===== src/rtl/node_interface_pkg.sv =====
// Shared types and helpers for the NoC node endpoint: packet layout, field accessors, saturating add.
`ifndef NODES
`define NODES 16
`endif

package node_interface_pkg;

  localparam int NODES    = `NODES;
  localparam int ID_W     = $clog2(NODES);
  localparam int DATA_W   = 32;
  localparam int PKT_TS_W = 16;

  typedef logic [ID_W-1:0]     node_id_t;
  typedef logic [DATA_W-1:0]   payload_t;
  typedef logic [PKT_TS_W-1:0] stamp_t;

  typedef struct packed {
    node_id_t src;
    node_id_t dest;
    payload_t data;
    stamp_t   ts;
  } packet_t;

  function automatic packet_t pkt_make(node_id_t src, node_id_t dest, payload_t data, stamp_t ts);
    packet_t p;
    p.src  = src;
    p.dest = dest;
    p.data = data;
    p.ts   = ts;
    return p;
  endfunction

  function automatic node_id_t pkt_src(packet_t p);
    return p.src;
  endfunction

  function automatic node_id_t pkt_dest(packet_t p);
    return p.dest;
  endfunction

  function automatic payload_t pkt_data(packet_t p);
    return p.data;
  endfunction

  function automatic stamp_t pkt_ts(packet_t p);
    return p.ts;
  endfunction

  // Adds step to val and clamps at max; the 65-bit sum cannot overflow for any counter up to 64 bits.
  function automatic logic [63:0] sat_inc(logic [63:0] val, logic [63:0] step, logic [63:0] max);
    logic [64:0] sum;
    sum = {1'b0, val} + {1'b0, step};
    return (sum > {1'b0, max}) ? max : sum[63:0];
  endfunction

endpackage


===== src/rtl/node_interface_if.sv =====
// Bundle of core-side, network-side and statistics signals of one node endpoint.
interface node_interface_if #(
  parameter int FIFO_DEPTH = 4,
  parameter int TS_W       = node_interface_pkg::PKT_TS_W,
  parameter int CNT_W      = 32,
  parameter int LVL_W      = $clog2(FIFO_DEPTH) + 1
);
  import node_interface_pkg::*;

  logic             core_req_val;
  node_id_t         core_req_dest;
  payload_t         core_req_data;
  logic             core_req_rdy;

  packet_t          net_tx_data;
  logic             net_tx_val;
  logic             net_tx_en;
  packet_t          net_rx_data;
  logic             net_rx_val;

  logic             rx_val;
  node_id_t         rx_src;
  payload_t         rx_data;
  logic [TS_W-1:0]  rx_latency;
  logic [CNT_W-1:0] tx_count;
  logic [CNT_W-1:0] rx_count;
  logic [CNT_W-1:0] lat_sum;
  logic [TS_W-1:0]  lat_max;
  logic             err_misroute;
  logic [LVL_W-1:0] tx_level;

  modport slave (
    input  core_req_val, core_req_dest, core_req_data, net_tx_en, net_rx_data, net_rx_val,
    output core_req_rdy, net_tx_data, net_tx_val, rx_val, rx_src, rx_data, rx_latency,
           tx_count, rx_count, lat_sum, lat_max, err_misroute, tx_level
  );

  modport master (
    output core_req_val, core_req_dest, core_req_data, net_tx_en, net_rx_data, net_rx_val,
    input  core_req_rdy, net_tx_data, net_tx_val, rx_val, rx_src, rx_data, rx_latency,
           tx_count, rx_count, lat_sum, lat_max, err_misroute, tx_level
  );

endinterface


===== src/rtl/node_tx_fifo.sv =====
// Synchronous show-ahead FIFO; a push is visible on head_o one cycle later.
// full_o is registered so the producer's ready never depends combinationally on pop_i.
module node_tx_fifo #(
  parameter int DEPTH = 4,
  parameter int WIDTH = 8
) (
  input  logic                   clk_i,
  input  logic                   reset_i,
  input  logic                   push_i,
  input  logic [WIDTH-1:0]       push_dat_i,
  input  logic                   pop_i,
  output logic [WIDTH-1:0]       head_o,
  output logic                   full_o,
  output logic                   empty_o,
  output logic [$clog2(DEPTH):0] level_o
);

  localparam int AW = $clog2(DEPTH);

  logic [WIDTH-1:0] mem_q [DEPTH];
  logic [AW-1:0]    wr_ptr_q, wr_ptr_d;
  logic [AW-1:0]    rd_ptr_q, rd_ptr_d;
  logic [AW:0]      cnt_q, cnt_d;
  logic             do_push, do_pop;

  assign full_o  = (cnt_q == (AW+1)'(DEPTH));
  assign empty_o = (cnt_q == '0);
  assign level_o = cnt_q;
  assign head_o  = mem_q[rd_ptr_q];

  assign do_push = push_i && !full_o;
  assign do_pop  = pop_i && !empty_o;

  always_comb begin
    wr_ptr_d = wr_ptr_q;
    rd_ptr_d = rd_ptr_q;
    cnt_d    = cnt_q;
    if (do_push) wr_ptr_d = wr_ptr_q + AW'(1);
    if (do_pop)  rd_ptr_d = rd_ptr_q + AW'(1);
    case ({do_push, do_pop})
      2'b10:   cnt_d = cnt_q + (AW+1)'(1);
      2'b01:   cnt_d = cnt_q - (AW+1)'(1);
      default: cnt_d = cnt_q;
    endcase
  end

  // Storage is cleared on reset so the head reads zero until the first push.
  always_ff @(posedge clk_i) begin
    if (reset_i) begin
      wr_ptr_q <= '0;
      rd_ptr_q <= '0;
      cnt_q    <= '0;
      for (int i = 0; i < DEPTH; i++) mem_q[i] <= '0;
    end else begin
      wr_ptr_q <= wr_ptr_d;
      rd_ptr_q <= rd_ptr_d;
      cnt_q    <= cnt_d;
      if (do_push) mem_q[wr_ptr_q] <= push_dat_i;
    end
  end

endmodule


===== src/rtl/node_interface.sv =====
// Node endpoint of the mesh local port: buffers core requests for injection, delivers and profiles arrivals.
// TX head visible 1 cycle after push and held until the network enables it; RX is never stalled, 1-cycle delivery.
module node_interface
  import node_interface_pkg::*;
#(
  parameter int NODE_ID    = 0,
  parameter int FIFO_DEPTH = 4,
  parameter int TS_W       = PKT_TS_W,
  parameter int CNT_W      = 32
) (
  input logic              clk,
  input logic              reset,
  node_interface_if.slave  node_if
);

  localparam int           LVL_W   = $clog2(FIFO_DEPTH) + 1;
  localparam node_id_t     SELF_ID = node_id_t'(NODE_ID);
  localparam logic [63:0]  CNT_MAX = (64'd1 << CNT_W) - 64'd1;

  logic             push, pop, full, empty;
  logic [LVL_W-1:0] level;
  packet_t          push_pkt, head_pkt;
  logic [TS_W-1:0]  arr_lat;

  logic [TS_W-1:0]  cyc_q, cyc_d;
  logic [CNT_W-1:0] tx_count_q, tx_count_d;
  logic             rx_val_q, rx_val_d;
  node_id_t         rx_src_q, rx_src_d;
  payload_t         rx_data_q, rx_data_d;
  logic [TS_W-1:0]  rx_latency_q, rx_latency_d;
  logic [CNT_W-1:0] rx_count_q, rx_count_d;
  logic [CNT_W-1:0] lat_sum_q, lat_sum_d;
  logic [TS_W-1:0]  lat_max_q, lat_max_d;
  logic             err_q, err_d;

  assign push     = node_if.core_req_val && !full;
  assign pop      = !empty && node_if.net_tx_en;
  assign push_pkt = pkt_make(SELF_ID, node_if.core_req_dest, node_if.core_req_data, PKT_TS_W'(cyc_q));

  node_tx_fifo #(
    .DEPTH (FIFO_DEPTH),
    .WIDTH ($bits(packet_t))
  ) u_tx_fifo (
    .clk_i      (clk),
    .reset_i    (reset),
    .push_i     (push),
    .push_dat_i (push_pkt),
    .pop_i      (pop),
    .head_o     (head_pkt),
    .full_o     (full),
    .empty_o    (empty),
    .level_o    (level)
  );

  // Modular subtraction gives the right latency even when the counter has wrapped since injection.
  assign arr_lat = cyc_q - TS_W'(pkt_ts(node_if.net_rx_data));

  always_comb begin
    cyc_d        = cyc_q + TS_W'(1);
    tx_count_d   = tx_count_q;
    rx_val_d     = node_if.net_rx_val;
    rx_src_d     = rx_src_q;
    rx_data_d    = rx_data_q;
    rx_latency_d = rx_latency_q;
    rx_count_d   = rx_count_q;
    lat_sum_d    = lat_sum_q;
    lat_max_d    = lat_max_q;
    err_d        = err_q;
    if (pop) begin
      tx_count_d = CNT_W'(sat_inc(64'(tx_count_q), 64'd1, CNT_MAX));
    end
    if (node_if.net_rx_val) begin
      rx_src_d     = pkt_src(node_if.net_rx_data);
      rx_data_d    = pkt_data(node_if.net_rx_data);
      rx_latency_d = arr_lat;
      rx_count_d   = CNT_W'(sat_inc(64'(rx_count_q), 64'd1, CNT_MAX));
      lat_sum_d    = CNT_W'(sat_inc(64'(lat_sum_q), 64'(arr_lat), CNT_MAX));
      lat_max_d    = (arr_lat > lat_max_q) ? arr_lat : lat_max_q;
      if (pkt_dest(node_if.net_rx_data) != SELF_ID) err_d = 1'b1;
    end
  end

  always_ff @(posedge clk) begin
    if (reset) begin
      cyc_q        <= '0;
      tx_count_q   <= '0;
      rx_val_q     <= 1'b0;
      rx_src_q     <= '0;
      rx_data_q    <= '0;
      rx_latency_q <= '0;
      rx_count_q   <= '0;
      lat_sum_q    <= '0;
      lat_max_q    <= '0;
      err_q        <= 1'b0;
    end else begin
      cyc_q        <= cyc_d;
      tx_count_q   <= tx_count_d;
      rx_val_q     <= rx_val_d;
      rx_src_q     <= rx_src_d;
      rx_data_q    <= rx_data_d;
      rx_latency_q <= rx_latency_d;
      rx_count_q   <= rx_count_d;
      lat_sum_q    <= lat_sum_d;
      lat_max_q    <= lat_max_d;
      err_q        <= err_d;
    end
  end

  assign node_if.core_req_rdy = !full;
  assign node_if.net_tx_val   = !empty;
  assign node_if.net_tx_data  = head_pkt;
  assign node_if.tx_level     = level;
  assign node_if.rx_val       = rx_val_q;
  assign node_if.rx_src       = rx_src_q;
  assign node_if.rx_data      = rx_data_q;
  assign node_if.rx_latency   = rx_latency_q;
  assign node_if.tx_count     = tx_count_q;
  assign node_if.rx_count     = rx_count_q;
  assign node_if.lat_sum      = lat_sum_q;
  assign node_if.lat_max      = lat_max_q;
  assign node_if.err_misroute = err_q;

endmodule

===== src/flat_wrapper.sv =====
// flat-port wrapper written by rule: the top's interface ports become plain ports
module node_interface_flat import node_interface_pkg::*;
#(
  parameter int NODE_ID    = 0,
  parameter int FIFO_DEPTH = 4,
  parameter int TS_W       = PKT_TS_W,
  parameter int CNT_W      = 32
)
  (clk, reset, node_if_core_req_val, node_if_core_req_dest, node_if_core_req_data, node_if_net_tx_en, node_if_net_rx_data, node_if_net_rx_val, node_if_core_req_rdy, node_if_net_tx_data, node_if_net_tx_val, node_if_rx_val, node_if_rx_src, node_if_rx_data, node_if_rx_latency, node_if_tx_count, node_if_rx_count, node_if_lat_sum, node_if_lat_max, node_if_err_misroute, node_if_tx_level);
  node_interface_if #(.FIFO_DEPTH(FIFO_DEPTH), .TS_W(TS_W), .CNT_W(CNT_W)) node_if_i ();
  input logic clk;
  input logic reset;
  input wire logic [$bits(node_if_i.core_req_val)-1:0] node_if_core_req_val;
  input wire logic [$bits(node_if_i.core_req_dest)-1:0] node_if_core_req_dest;
  input wire logic [$bits(node_if_i.core_req_data)-1:0] node_if_core_req_data;
  input wire logic [$bits(node_if_i.net_tx_en)-1:0] node_if_net_tx_en;
  input wire logic [$bits(node_if_i.net_rx_data)-1:0] node_if_net_rx_data;
  input wire logic [$bits(node_if_i.net_rx_val)-1:0] node_if_net_rx_val;
  output wire logic [$bits(node_if_i.core_req_rdy)-1:0] node_if_core_req_rdy;
  output wire logic [$bits(node_if_i.net_tx_data)-1:0] node_if_net_tx_data;
  output wire logic [$bits(node_if_i.net_tx_val)-1:0] node_if_net_tx_val;
  output wire logic [$bits(node_if_i.rx_val)-1:0] node_if_rx_val;
  output wire logic [$bits(node_if_i.rx_src)-1:0] node_if_rx_src;
  output wire logic [$bits(node_if_i.rx_data)-1:0] node_if_rx_data;
  output wire logic [$bits(node_if_i.rx_latency)-1:0] node_if_rx_latency;
  output wire logic [$bits(node_if_i.tx_count)-1:0] node_if_tx_count;
  output wire logic [$bits(node_if_i.rx_count)-1:0] node_if_rx_count;
  output wire logic [$bits(node_if_i.lat_sum)-1:0] node_if_lat_sum;
  output wire logic [$bits(node_if_i.lat_max)-1:0] node_if_lat_max;
  output wire logic [$bits(node_if_i.err_misroute)-1:0] node_if_err_misroute;
  output wire logic [$bits(node_if_i.tx_level)-1:0] node_if_tx_level;
  assign node_if_i.core_req_val = node_if_core_req_val;
  assign node_if_i.core_req_dest = node_if_core_req_dest;
  assign node_if_i.core_req_data = node_if_core_req_data;
  assign node_if_i.net_tx_en = node_if_net_tx_en;
  assign node_if_i.net_rx_data = node_if_net_rx_data;
  assign node_if_i.net_rx_val = node_if_net_rx_val;
  assign node_if_core_req_rdy = node_if_i.core_req_rdy;
  assign node_if_net_tx_data = node_if_i.net_tx_data;
  assign node_if_net_tx_val = node_if_i.net_tx_val;
  assign node_if_rx_val = node_if_i.rx_val;
  assign node_if_rx_src = node_if_i.rx_src;
  assign node_if_rx_data = node_if_i.rx_data;
  assign node_if_rx_latency = node_if_i.rx_latency;
  assign node_if_tx_count = node_if_i.tx_count;
  assign node_if_rx_count = node_if_i.rx_count;
  assign node_if_lat_sum = node_if_i.lat_sum;
  assign node_if_lat_max = node_if_i.lat_max;
  assign node_if_err_misroute = node_if_i.err_misroute;
  assign node_if_tx_level = node_if_i.tx_level;
  node_interface #(.NODE_ID(NODE_ID), .FIFO_DEPTH(FIFO_DEPTH), .TS_W(TS_W), .CNT_W(CNT_W)) u_core (.clk(clk), .reset(reset), .node_if(node_if_i));
endmodule

===== config.mk =====
export PLATFORM = asap7
export DESIGN_NAME = node_interface_flat
export DESIGN_NICKNAME = d
export VERILOG_FILES = /design/src/rtl/node_interface_pkg.sv /design/src/rtl/node_interface_if.sv /design/src/rtl/node_tx_fifo.sv /design/src/rtl/node_interface.sv /design/src/flat_wrapper.sv
export SDC_FILE = /design/constraint.sdc
export NUM_CORES = 1
export LEC_CHECK = 0
export ABC_AREA = 1
export BUFFER_PORTS_ARGS = -buffer_cell BUFx3_ASAP7_75t_R
export CORE_MARGIN = 1.2
export CORE_UTILIZATION = 25
export CORNER = BC
export DETAILED_ROUTE_END_ITERATION = 6
export GPL_ROUTABILITY_DRIVEN = 0
export GPL_TIMING_DRIVEN = 0
export MAX_ROUTING_LAYER = M5
export PLACE_DENSITY = 0.51
export SYNTH_ARGS = -nofsm -noshare
export SYNTH_HDL_FRONTEND = slang
export SYNTH_SLANG_ARGS = --single-unit

===== constraint.sdc =====
# times in ps, capacitances in fF
create_clock -name clk -period 930 [get_ports clk]
set_clock_uncertainty 15 [all_clocks]
set_input_delay 279 -clock clk [delete_from_list [all_inputs] [get_ports clk]]
set_output_delay 279 -clock clk [all_outputs]
set_load 2 [all_outputs]

==> impl_metrics.csv, run 1 <==
group,metric,value,unit
worst_hold_path,hold_end,"u_core.node_if.lat_sum[31]",
placement,post-place-cells,3149,
power,pwr-share-seq,41.2,%
synthesis,async_reset_ff_share,0,%
sta,setup_violations,0,
placement,preCtsSetupSlack,170,ps
die,core,0.00122,sq mm
die,die_y,37.4,um
synthesis,yosys.area.top_type,"DFFHQNx1",
synthesis,ys_seq_area_share,38.0,%
worst_setup_path,path_max_fanout,10,
sta,drv_slew,0,
sta,tns,0,ps
clocking,cts_tree,"built",
grt,grt_pass1_vias,20300,
synthesis,synth.top_cell.area_share,38.0,%
cells_and_area,final_layout_size_suffix_gt1_share,30.0,%
run,drv_cap,0,
die,initial_core_util,25.2,%
run_status,status,"finished clean",
clocking,numCtsBuffers,24,
worst_setup_path,reg2reg_slack,412,ps
sta,clock.fmax,1490,MHz
die,ios,324,
worst_setup_path,reg2reg_depth,18,
worst_setup_path,endpoint_kind,"flip-flop",
synthesis,synth_warnings,1,
worst_setup_path,crit_top_cell,"AOI21x1",
grt,grt.total_usage,9.55,%
drt,drt-m2-wl,3900,um
synthesis,yosysUniqueCellTypes,42,
drt,ant_nets,0,
sta,fin_ws,260,ps
power,power_leakage,228,nW
drt,initialDrtViolationCount,472,
sta,relSlewSlack,39.7,%
sta,worst_pin_slew,193,ps
grt,grt_overflow_total,0,
cells_and_area,final_cell_mix,"INVx1, DFFHQNx1, BUFx3",
sta,finalCriticalPeriod,670,ps
grt,grt_pass1_wl,12600,um
worst_setup_path,crit_path_start_kind,"primary input",
clocking,cts_resized,0,
worst_setup_path,worstPathArrival,722,ps
power,vdd_drop_max,2.19,mV
clocking,cts_buffer_depth,3,
worst_setup_path,reg2reg_from,"u_core.cyc_q[0]",
cells_and_area,diodes,0,
power,p_switching,0.522,mW
worst_setup_path,max_stage_delay,125,ps
worst_setup_path,required,982,ps
cells_and_area,final_area,356,sq um
die,rows,129,
power,pwr-share-clk,33.6,%
cells_and_area,utilization,29.2,%
sta,rsz0062_at_grt,"false",
grt,grt_max_degree,26,
synthesis,synthCells,2505,
worst_setup_path,crit_chain,"BUFx3 > NAND2x1 > INVx1 > FAx1 > FAx1 > INVx1 > MAJx2 > AOI21x1 > NOR2x1 > INVx1 > AOI21x1 > AOI21x1 > NOR2x1 > OAI21x1 > AOI21x1 > NAND2x2 > NOR2x2 > BUFx12f > OA21x2",
worst_hold_path,hold_start,"u_core.node_if.lat_sum[31]",
power,power.internal,1.18,mW
drt,vias,23000,
placement,placed_cell_area,344,sq um
clocking,clkLatencyLatePin,80,ps
cells_and_area,final_nets,2951,
clocking,clock-sinks,399,
drt,wl,8900,um
die,die_w,37.4,um
drt,wl_m4,669,um
synthesis,syn-cell-area,306,sq um
synthesis,synthTopCellsByArea,"DFFHQNx1, AO32x1, AO21x1",
synthesis,syn_area_per_cell,0.122,sq um
power,power_frac_comb,25.2,%
worst_hold_path,holdCritPathClass,"flip-flop to flip-flop",
power,swShare,30.6,%
worst_setup_path,critPathKind,"primary input to flip-flop",
worst_setup_path,rr_endpoint,"u_core.node_if.lat_sum[17]",
worst_hold_path,hold_depth,1,
placement,dp_hpwl,6920,um
clocking,cts_setup_buffers,0,
clocking,cts_hold_buf,0,
clocking,cts-htree-levels,1,
sta,finalHoldViolations,0,
drt,vias_per_cell,7.19,
synthesis,synth-seq-cells,399,
cells_and_area,layout.cells.non_filler,3193,
cells_and_area,syn_to_final_growth,16.1,%
drt,route.detailed.drc,0,
synthesis,ys.flop_type,"DFFHQNx1",
drt,dr.pass1.iters,4,
clocking,clk_pin_slew,14,ps
drt,wl_m3,3990,um
drt,wl_per_cell,2.79,um
worst_setup_path,slowest_stage,"FAx1",
cells_and_area,layout_commonest_cell,"INVx1",
placement,io_buffers,318,
die,die_area,0.00140,sq mm
power,powerDensity,4790,mW/mm^2
sta,finalCritPeriodShare,72.1,%
clocking,cts_root_buffer,"BUFx8",
-- Yosys cell counts (2+ instances only) --
cell and n:
AND2x2 37, BUFx3 4, BUFx12f 2, INVx1 479
BUFx2 141, NAND2x2 13, XOR2x2 84, NAND2x1 171
NAND3x1 36, XNOR2x2 14, OA211x2 4, NOR2x2 14
AND4x1 11, FAx1 2, AO32x1 216, AO21x1 264
INVx3 2, AND5x1 7, INVx2 10, NOR3x1 3
BUFx6f 2, DFFHQNx1 399, OAI21x1 71, AOI21x1 146
NOR2x1 122, AO22x1 2, OR5x1 3, AND3x1 61
MAJx2 15, OR4x1 7, XOR2x1 3, OR2x2 3
OA21x2 148
-- area by class of cell --
| type | count | area, sq um |
|---|---|---|
| buffer | 150 | 11.6 |
| clock buffer | 32 | 9.39 |
| clock inverter | 12 | 2.51 |
| fill | 5693 | 861 |
| inverter | 493 | 21.9 |
| multi-input combinational | 1462 | 157 |
| sequential | 399 | 116 |
| tap | 323 | 9.42 |
| tie | 4 | 0.175 |
| timing repair buffer | 318 | 27.8 |
-- power groups by stage --
| stage | sequential, mW | clock [mW] | combinational (mW) |
|---|---|---|---|
| CTS | 0.703 | 0.583 | 0.435 |
| global route | 0.702 | 0.601 | 0.451 |
| finish | 0.702 | 0.572 | 0.429 |
| detailed placement | 0.724 | 0 | 0.434 |
| floorplan | 0.722 | 0 | 0.307 |
| global placement | 0.724 | 0 | 0.434 |
-- flip-flops by register name (all words and copies together), names as in the netlist, named ones only --
signal / count
u_core.cyc_q: 16
u_core.node_if.err_misroute: 1
u_core.node_if.lat_max: 16
u_core.node_if.lat_sum: 32
u_core.node_if.rx_count: 32
u_core.node_if.rx_data: 32
u_core.node_if.rx_latency: 16
u_core.node_if.rx_src: 4
u_core.node_if.rx_val: 1
u_core.node_if.tx_count: 32
u_core.u_tx_fifo.level_o: 3
u_core.u_tx_fifo.mem_q: 208
u_core.u_tx_fifo.rd_ptr_q: 2
u_core.u_tx_fifo.wr_ptr_q: 2
-- worst max-delay path: cells and delay by family --
kind            cells  cell delay, ps
compound gates      6              90
fa+ha+maj           3             194
buf+inv             5              72
simple gates        5              78
-- routing by layer --
metal | vias up | part of all wire [%] | GRT usage (%)
M1 | 9047 | - | -
M2 | 12700 | 44 | 18.4
M3 | 1029 | 45 | 14.0
M4 | 201 | 7.5 | 1.72
M5 | 0 | 3.8 | 1.81
M6 | 0 | 0 | -
M7 | - | 0 | -
-- metrics by stage --
| step | power (mW) | hold slack [ps] |
|---|---|---|
| floorplan | 1.03 | 20.3 |
| global placement | 1.16 | 21.1 |
| detailed placement | 1.16 | 21.4 |
| CTS | 1.72 | 21.6 |
| global route | 1.76 | 23.5 |
| finish | 1.70 | 21.2 |
-- how the worst max path moves through the flow --
| stage | from | end | slack (ps) | cells past startpoint |
|---|---|---|---|---|
| after CTS | node_if_net_rx_data[0] | u_core.node_if.lat_sum[17] | 250 | 19 |
| after floorplan | node_if_net_rx_data[0] | u_core.node_if.lat_sum[22] | 255 | 19 |
| final | node_if_net_rx_data[0] | u_core.node_if.lat_sum[17] | 260 | 19 |
| after global placement | node_if_net_rx_data[0] | u_core.node_if.lat_sum[29] | 170 | 20 |
| after detailed placement | node_if_net_rx_data[0] | u_core.node_if.lat_sum[26] | 170 | 20 |
| after global routing | node_if_net_rx_data[0] | u_core.node_if.lat_sum[17] | 238 | 19 |
-- kinds of logic (layout without fill, tap and decap cells) --
group	after synthesis	count (layout)	synth area share, %
AOI/OAI and AO/OA	856	856	29.5
xor gates and xnor gates	101	101	5.30
and+or+nand+nor	488	488	15.6
other	1	4	0.0143
DFF	399	399	38.0
buffers and inverters	643	1005	10.9
adders and majority gates	17	17	0.776
Power figures use the tool's default switching activity.
==> run 2, diff against run 1 <==
--- a/config.mk
+++ b/config.mk
@@ -5,7 +5,7 @@
 export SDC_FILE = /design/constraint.sdc
 export NUM_CORES = 1
 export LEC_CHECK = 0
-export ABC_AREA = 1
+export ABC_AREA = 0
 export BUFFER_PORTS_ARGS = -buffer_cell BUFx3_ASAP7_75t_R
 export CORE_MARGIN = 1.2
 export CORE_UTILIZATION = 25
==> constraint.sdc (replaced) <==
# times in ps, capacitances in fF
create_clock -name clk -period 650 [get_ports clk]
set_clock_uncertainty 15 [all_clocks]
set_input_delay 195 -clock clk [delete_from_list [all_inputs] [get_ports clk]]
set_output_delay 195 -clock clk [all_outputs]
set_load 2 [all_outputs]
==> run 2 against run 1 <==
Net effect:
- register-to-register slack got worse by 270 ps
- power increased by 41%
- core utilization up 0.12 points
- via count is 3.7% lower
- final area is 0.67% lower
- sequential cell count unchanged
- sequential share of layout area up 0.22 points
- sequential power up 45%
- die area down 0.57%
- hold slack worse by 0.69 ps
==> impl_metrics.csv, run 2 <==
group,metric,value,unit
worst_setup_path,reg2reg_slack,145,ps
power,swShare,28.9,%
synthesis,synth-seq-cells,399,
drt,vias,22100,
worst_setup_path,crit_chain,"BUFx3 > AND2x2 > FAx1 > FAx1 > MAJx2 > MAJx2 > MAJx2 > OAI21x1 > AO31x2 > AO32x1 > OA211x2 > BUFx6f > NOR2x2 > BUFx12f > OAI21x1 > OA211x2",
sta,rsz0062_at_grt,"false",
worst_setup_path,crit_top_cell,"MAJx2",
die,die_area,0.00139,sq mm
run,drv_cap,0,
synthesis,yosys.area.top_type,"DFFHQNx1",
drt,initialDrtViolationCount,312,
power,power.total,2.39,mW
worst_setup_path,critPathKind,"primary input to flip-flop",
worst_setup_path,path_max_fanout,10,
drt,vias_per_cell,7.27,
worst_setup_path,crit_path_start_kind,"primary input",
worst_setup_path,worstPathArrival,615,ps
synthesis,synthCells,2356,
die,initial_core_util,25.3,%
synthesis,synthTopCellsByCount,"DFFHQNx1, INVx1, AO21x1, NAND2x1, BUFx2",
worst_setup_path,critical_path.top_delay_family,"adder cells",
sta,drv_slew,0,
die,die_y,37.3,um
worst_setup_path,required,705,ps
synthesis,syn_area_per_cell,0.129,sq um
grt,grt.total_usage,9.54,%
run_status,status,"finished clean",
synthesis,ys_seq_area_share,38.2,%
sta,clock.fmax,1790,MHz
power,power_leakage,232,nW
cells_and_area,syn_to_final_growth,16.0,%
sta,finalCritPeriodShare,86.1,%
power,pwr-share-clk,34.1,%
cells_and_area,final_nets,2802,
cells_and_area,layout_commonest_cell,"DFFHQNx1",
clocking,cts_buffer_depth,3,
worst_hold_path,holdCritPathClass,"flip-flop to flip-flop",
grt,grt_pass1_vias,20000,
grt,grt_pass1_wl,12600,um
sta,finalHoldViolations,0,
synthesis,synthTopCellsByArea,"DFFHQNx1, OAI21x1, OA211x2",
clocking,cts_tree,"built",
worst_setup_path,slowest_stage,"FAx1",
drt,dr.pass1.iters,4,
power,power_frac_comb,23.1,%
sta,worst_pin_slew,102,ps
power,power.internal,1.70,mW
sta,finalCriticalPeriod,559,ps
clocking,cts_root_buffer,"BUFx8",
drt,route.detailed.drc,0,
cells_and_area,diodes,0,
cells_and_area,final_layout_size_suffix_gt1_share,38.8,%
die,core,0.00120,sq mm
sta,relSlewSlack,68.1,%
power,pwr-share-seq,42.8,%
power,p_switching,0.692,mW
drt,wl,8820,um
cells_and_area,regMostFlops,"u_core.u_tx_fifo.mem_q",
placement,io_buffers,317,
clocking,clock-sinks,399,
clocking,cts_resized,0,
synthesis,async_reset_ff_share,0,%
clocking,cts_setup_buffers,0,
placement,dp_hpwl,6730,um
synthesis,syn-cell-area,304,sq um
worst_setup_path,endpoint_kind,"flip-flop",
synthesis,yosysUniqueCellTypes,44,
drt,ant_nets,0,
worst_setup_path,worst-path-buf-inv,3,
die,ios,324,
sta,setup_violations,0,
power,vdd_drop_max,2.55,mV
clocking,cts-htree-levels,1,
synthesis,synth.top_cell.area_share,38.2,%
synthesis,synth.most_common_cell,"DFFHQNx1",
synthesis,ys.flop_type,"DFFHQNx1",
placement,placed_cell_area,342,sq um
clocking,numCtsBuffers,25,
die,rows,128,
cells_and_area,final_area,353,sq um
clocking,clk_pin_slew,13,ps
cells_and_area,largest_reg_flops,208,
clocking,clkLatencyLatePin,81,ps
worst_setup_path,max_stage_delay,79,ps
grt,grt_overflow_total,0,
cells_and_area,final_cell_mix,"DFFHQNx1, BUFx3, INVx1",
clocking,cts_hold_buf,0,
power,powerDensity,6780,mW/mm^2
grt,grt_max_degree,23,
die,die_w,37.3,um
sta,tns,0,ps
drt,wl_per_cell,2.90,um
synthesis,synth_warnings,1,
run 2: changes by cell type in the layout (fill, tap and decap cells not counted), sizes merged, moves of 41 or more:
cell,previous run,this run
AO21,265,170
AO22,2,43
AO32,216,4
AOI21,146,62
INV,500,305
NOR2,136,86
OA211,4,136
OAI21,71,154
OR2,3,47
OR3,0,108
XNOR2,14,101
XOR2,87,21
run 2: through the flow:
| stage | setup slack, ps | instances | utilization [%] | hold slack [ps] |
|---|---|---|---|---|
| 3_3_place_gp | 9.64 | 2997 | 28.4 | 20.1 |
| 4_1_cts | 101 | 3042 | 29.3 | 20.7 |
| 6_report | 90.5 | 3042 | 29.3 | 20.5 |
| 2_1_floorplan | 71.7 | 2359 | - | 19.4 |
| 3_5_place_dp | 10.7 | 2997 | 28.4 | 20.5 |
| 5_1_grt | 82.6 | 3042 | 29.3 | 21.2 |
run 2: routing by layer:
metal / part of all wire, % / vias to the layer above / wire (um) / GRT usage, %
M1: - / 8656 / - / -
M2: 44 / 12300 / 3920 / 17.9
M3: 44 / 901 / 3890 / 13.7
M4: 6.7 / 233 / 595 / 2.14
M5: 4.7 / 0 / 413 / 2.10
M6: 0 / 0 / 0 / -
M7: 0 / - / 0 / -
run 2: worst reg2reg max path: stages, from the launching register on:
cell      delay (ps)
DFFHQNx1          42
BUFx2             31
AND2x2            25
FAx1              76
FAx1              41
MAJx2             32
MAJx2             22
MAJx2             21
OAI21x1           13
AO31x2            24
AO32x1            31
OA211x2           26
BUFx6f            15
NOR2x2            24
BUFx12f           24
AND3x1            20
AOI211x1          10
run 2: power by group through the flow:
stage | registers (mW) | logic [mW] | clock network, mW
after detailed placement | 1.06 | 0.559 | 0
after floorplan | 1.05 | 0.399 | 0
after global placement | 1.05 | 0.558 | 0
after global routing | 1.03 | 0.582 | 0.857
final | 1.02 | 0.554 | 0.816
after CTS | 1.03 | 0.560 | 0.831
run 2: path summary, 6_finish.rpt:
kind	from	to	cells after the start
worst min-delay path	u_core.u_tx_fifo.mem_q[3][10]	u_core.u_tx_fifo.mem_q[3][10]	1
worst max-delay path	node_if_net_rx_data[0]	u_core.node_if.lat_sum[7]	16
worst max register to register	u_core.cyc_q[0]	u_core.node_if.lat_sum[14]	16
worst min register to register	u_core.u_tx_fifo.mem_q[3][10]	u_core.u_tx_fifo.mem_q[3][10]	1
run 2: cell type report:
type	count	area, sq um
clock inverters	6	1.33
multi-input cells	1485	162
clock buffers	39	10.2
flip-flops and latches	399	116
inverters	302	13.2
repair buffers	317	27.7
fillers	5652	850
plain buffers	169	13.1
well taps	321	9.36
tie cells	4	0.175
run 2: cell families (layout without fill, tap and decap cells):
family | after synthesis | in the layout | synth area share, %
AOI/OAI and AO/OA | 768 | 768 | 28.4
xor gates and xnor gates | 122 | 122 | 6.44
adders and majority gates | 28 | 28 | 1.25
buffers and inverters | 471 | 833 | 8.65
DFF | 399 | 399 | 38.2
other | 1 | 4 | 0.0144
and+or+nand+nor | 567 | 567 | 17.0
==> run 3, diff against run 2 <==
--- a/config.mk
+++ b/config.mk
@@ -6,15 +6,16 @@
 export NUM_CORES = 1
 export LEC_CHECK = 0
 export ABC_AREA = 0
-export BUFFER_PORTS_ARGS = -buffer_cell BUFx3_ASAP7_75t_R
+export CORE_ASPECT_RATIO = 1.75
 export CORE_MARGIN = 1.2
 export CORE_UTILIZATION = 25
 export CORNER = BC
 export DETAILED_ROUTE_END_ITERATION = 6
+export DONT_BUFFER_PORTS = 1
 export GPL_ROUTABILITY_DRIVEN = 0
 export GPL_TIMING_DRIVEN = 0
 export MAX_ROUTING_LAYER = M5
-export PLACE_DENSITY = 0.51
+export PLACE_DENSITY = 0.49
 export SYNTH_ARGS = -nofsm -noshare
 export SYNTH_HDL_FRONTEND = slang
 export SYNTH_SLANG_ARGS = --single-unit
==> run 3 against run 2 <==
Net effect:
- sequential cell count did not move
- wire length is 3.7% higher
- sequential power is essentially flat
- fmax down 2.0%
- sequential share of layout area grew 2.4 points
- core utilization shrank 2.1 points
- via count shrank 4.6%
- count of clock-buffer cells in the layout shrank 7
- die area rose by 0.47%
- clock power up 8.3%
- combinational power down 16%
- critical path type unchanged
- highest routed layer unchanged
==> impl_metrics.csv, run 3 (synthesis results as in run 2) <==
group,metric,value,unit
clocking,clkLatencyLatePin,70,ps
cells_and_area,utilization,27.3,%
sta,clock.fmax,1750,MHz
worst_setup_path,endpoint_kind,"flip-flop",
clocking,cts_resized,0,
worst_hold_path,holdCritPathClass,"flip-flop to flip-flop",
power,power_leakage,209,nW
cells_and_area,final_area,329,sq um
cells_and_area,final_cell_mix,"DFFHQNx1, INVx1, AO21x1",
worst_setup_path,required,695,ps
grt,grt_max_degree,26,
worst_setup_path,crit_path_start_kind,"primary input",
power,p_switching,0.665,mW
power,swShare,28.0,%
worst_setup_path,critPathKind,"primary input to flip-flop",
power,pwr-share-seq,43.1,%
run_status,status,"finished clean",
grt,grt.total_usage,9.83,%
grt,grt_pass1_vias,20000,
placement,dp_hpwl,7330,um
clocking,numCtsBuffers,22,
drt,ant_nets,0,
power,powerDensity,7220,mW/mm^2
power,pwr-share-clk,37.2,%
grt,grt_pass1_wl,12900,um
power,power.internal,1.71,mW
cells_and_area,syn_to_final_growth,8.13,%
power,power_frac_comb,19.7,%
clocking,cts_setup_buffers,0,
die,core,0.00121,sq mm
cells_and_area,final_nets,2482,
drt,wl,9140,um
sta,finalCritPeriodShare,87.9,%
sta,drv_slew,0,
die,die_w,28.8,um
power,vdd_drop_max,3.82,mV
clocking,cts-htree-levels,1,
cells_and_area,layout.cells.non_filler,2823,
power,power.total,2.38,mW
clocking,clock-sinks,399,
placement,post-place-cells,2785,
drt,initialDrtViolationCount,408,
die,die_y,48.6,um
placement,io_buffers,0,
drt,vias_per_cell,7.47,
die,ios,324,
clocking,cts_root_buffer,"BUFx16f",
sta,rsz0062_at_grt,"false",
drt,wl_m4,1150,um
cells_and_area,final_layout_size_suffix_gt1_share,30.6,%
cells_and_area,diodes,0,
clocking,clk_pin_slew,15,ps
die,rows,170,
sta,finalHoldViolations,0,
drt,vias,21100,
grt,grt_overflow_total,0,
run,drv_cap,0,
drt,route.detailed.drc,0,
sta,finalCriticalPeriod,571,ps
cells_and_area,layout_commonest_cell,"DFFHQNx1",
die,die_area,0.00140,sq mm
drt,drt-m2-wl,2920,um
drt,wl_m3,4720,um
cells_and_area,largest_reg_flops,208,
die,initial_core_util,25.2,%
sta,setup_violations,0,
cells_and_area,regMostFlops,"u_core.u_tx_fifo.mem_q",
clocking,cts_hold_buf,0,
worst_setup_path,worstPathArrival,617,ps
sta,tns,0,ps
drt,wl_per_cell,3.24,um
cells_and_area,fillers,5253,
clocking,cts_tree,"built",
clocking,cts_buffer_depth,3,
drt,dr.pass1.iters,4,
placement,placed_cell_area,317,sq um
sta,relSlewSlack,64.2,%
sta,worst_pin_slew,115,ps
worst_setup_path,path_max_fanout,10,
-- run 3: cell count changes in the layout (fill, tap and decap cells not counted), sizes merged --
| cell | delta |
|---|---|
| BUF | -324 |
| CKINVDC | -2 |
| INV | +2 |
-- run 3: power groups by stage --
stage | logic (mW) | clock network (mW) | registers, mW
after global placement | 0.470 | 0 | 1.05
after CTS | 0.475 | 0.893 | 1.03
after detailed placement | 0.474 | 0 | 1.06
final | 0.468 | 0.884 | 1.02
after global routing | 0.492 | 0.921 | 1.03
after floorplan | 0.399 | 0 | 1.05
-- run 3: through the flow --
| step | hold WS (ps) | setup WS, ps |
|---|---|---|
| floorplan | 19.4 | 71.7 |
| detailed placement | 20.5 | 14.7 |
| global route | 21.2 | 76.5 |
| finish | 20.6 | 78.9 |
| global placement | 20.2 | 17.2 |
| CTS | 20.8 | 95.1 |
-- run 3: final cells by class --
class,instances,area [sq um],share of cell area (%)
Buffer,169,13.1,3.99
Clock buffer,32,11.3,3.44
Clock inverter,6,0.875,0.266
Inverter,302,13.2,4.01
Multi-Input combinational cell,1485,162,49.1
Sequential cell,399,116,35.3
Tap cell,426,12.4,3.77
Tie cell,4,0.175,0.0531
-- run 3: final timing paths --
| kind | startpoint | endpoint | slack [ps] | cells past startpoint |
|---|---|---|---|---|
| setup / recovery | node_if_net_rx_data[0] | u_core.node_if.lat_sum[10] | 79 | 15 |
| hold / removal | u_core.u_tx_fifo.mem_q[3][1] | u_core.u_tx_fifo.mem_q[3][1] | 21 | 1 |
| setup reg to reg | u_core.cyc_q[0] | u_core.node_if.lat_sum[10] | 122 | 16 |
| hold reg to reg | u_core.u_tx_fifo.mem_q[3][1] | u_core.u_tx_fifo.mem_q[3][1] | 21 | 1 |
-- run 3: per-layer routing --
layer / vias up / global-route usage, % / share of wire [%]
M6: 0 / - / 0
M7: - / - / 0
M5: 0 / 2.02 / 3.8
M3: 1080 / 16.8 / 52
M1: 8012 / - / -
M2: 11800 / 13.7 / 32
M4: 172 / 4.08 / 13
-- run 3: worst max-delay path, cell delays in order --
cell	delay [ps]
AND2x2	14
FAx1	86
FAx1	51
MAJx2	30
MAJx2	20
MAJx2	19
OAI21x1	11
AO31x2	20
AO32x1	32
OA211x2	27
BUFx6f	16
NOR2x2	21
BUFx12f	21
OAI21x1	10
OA211x2	27
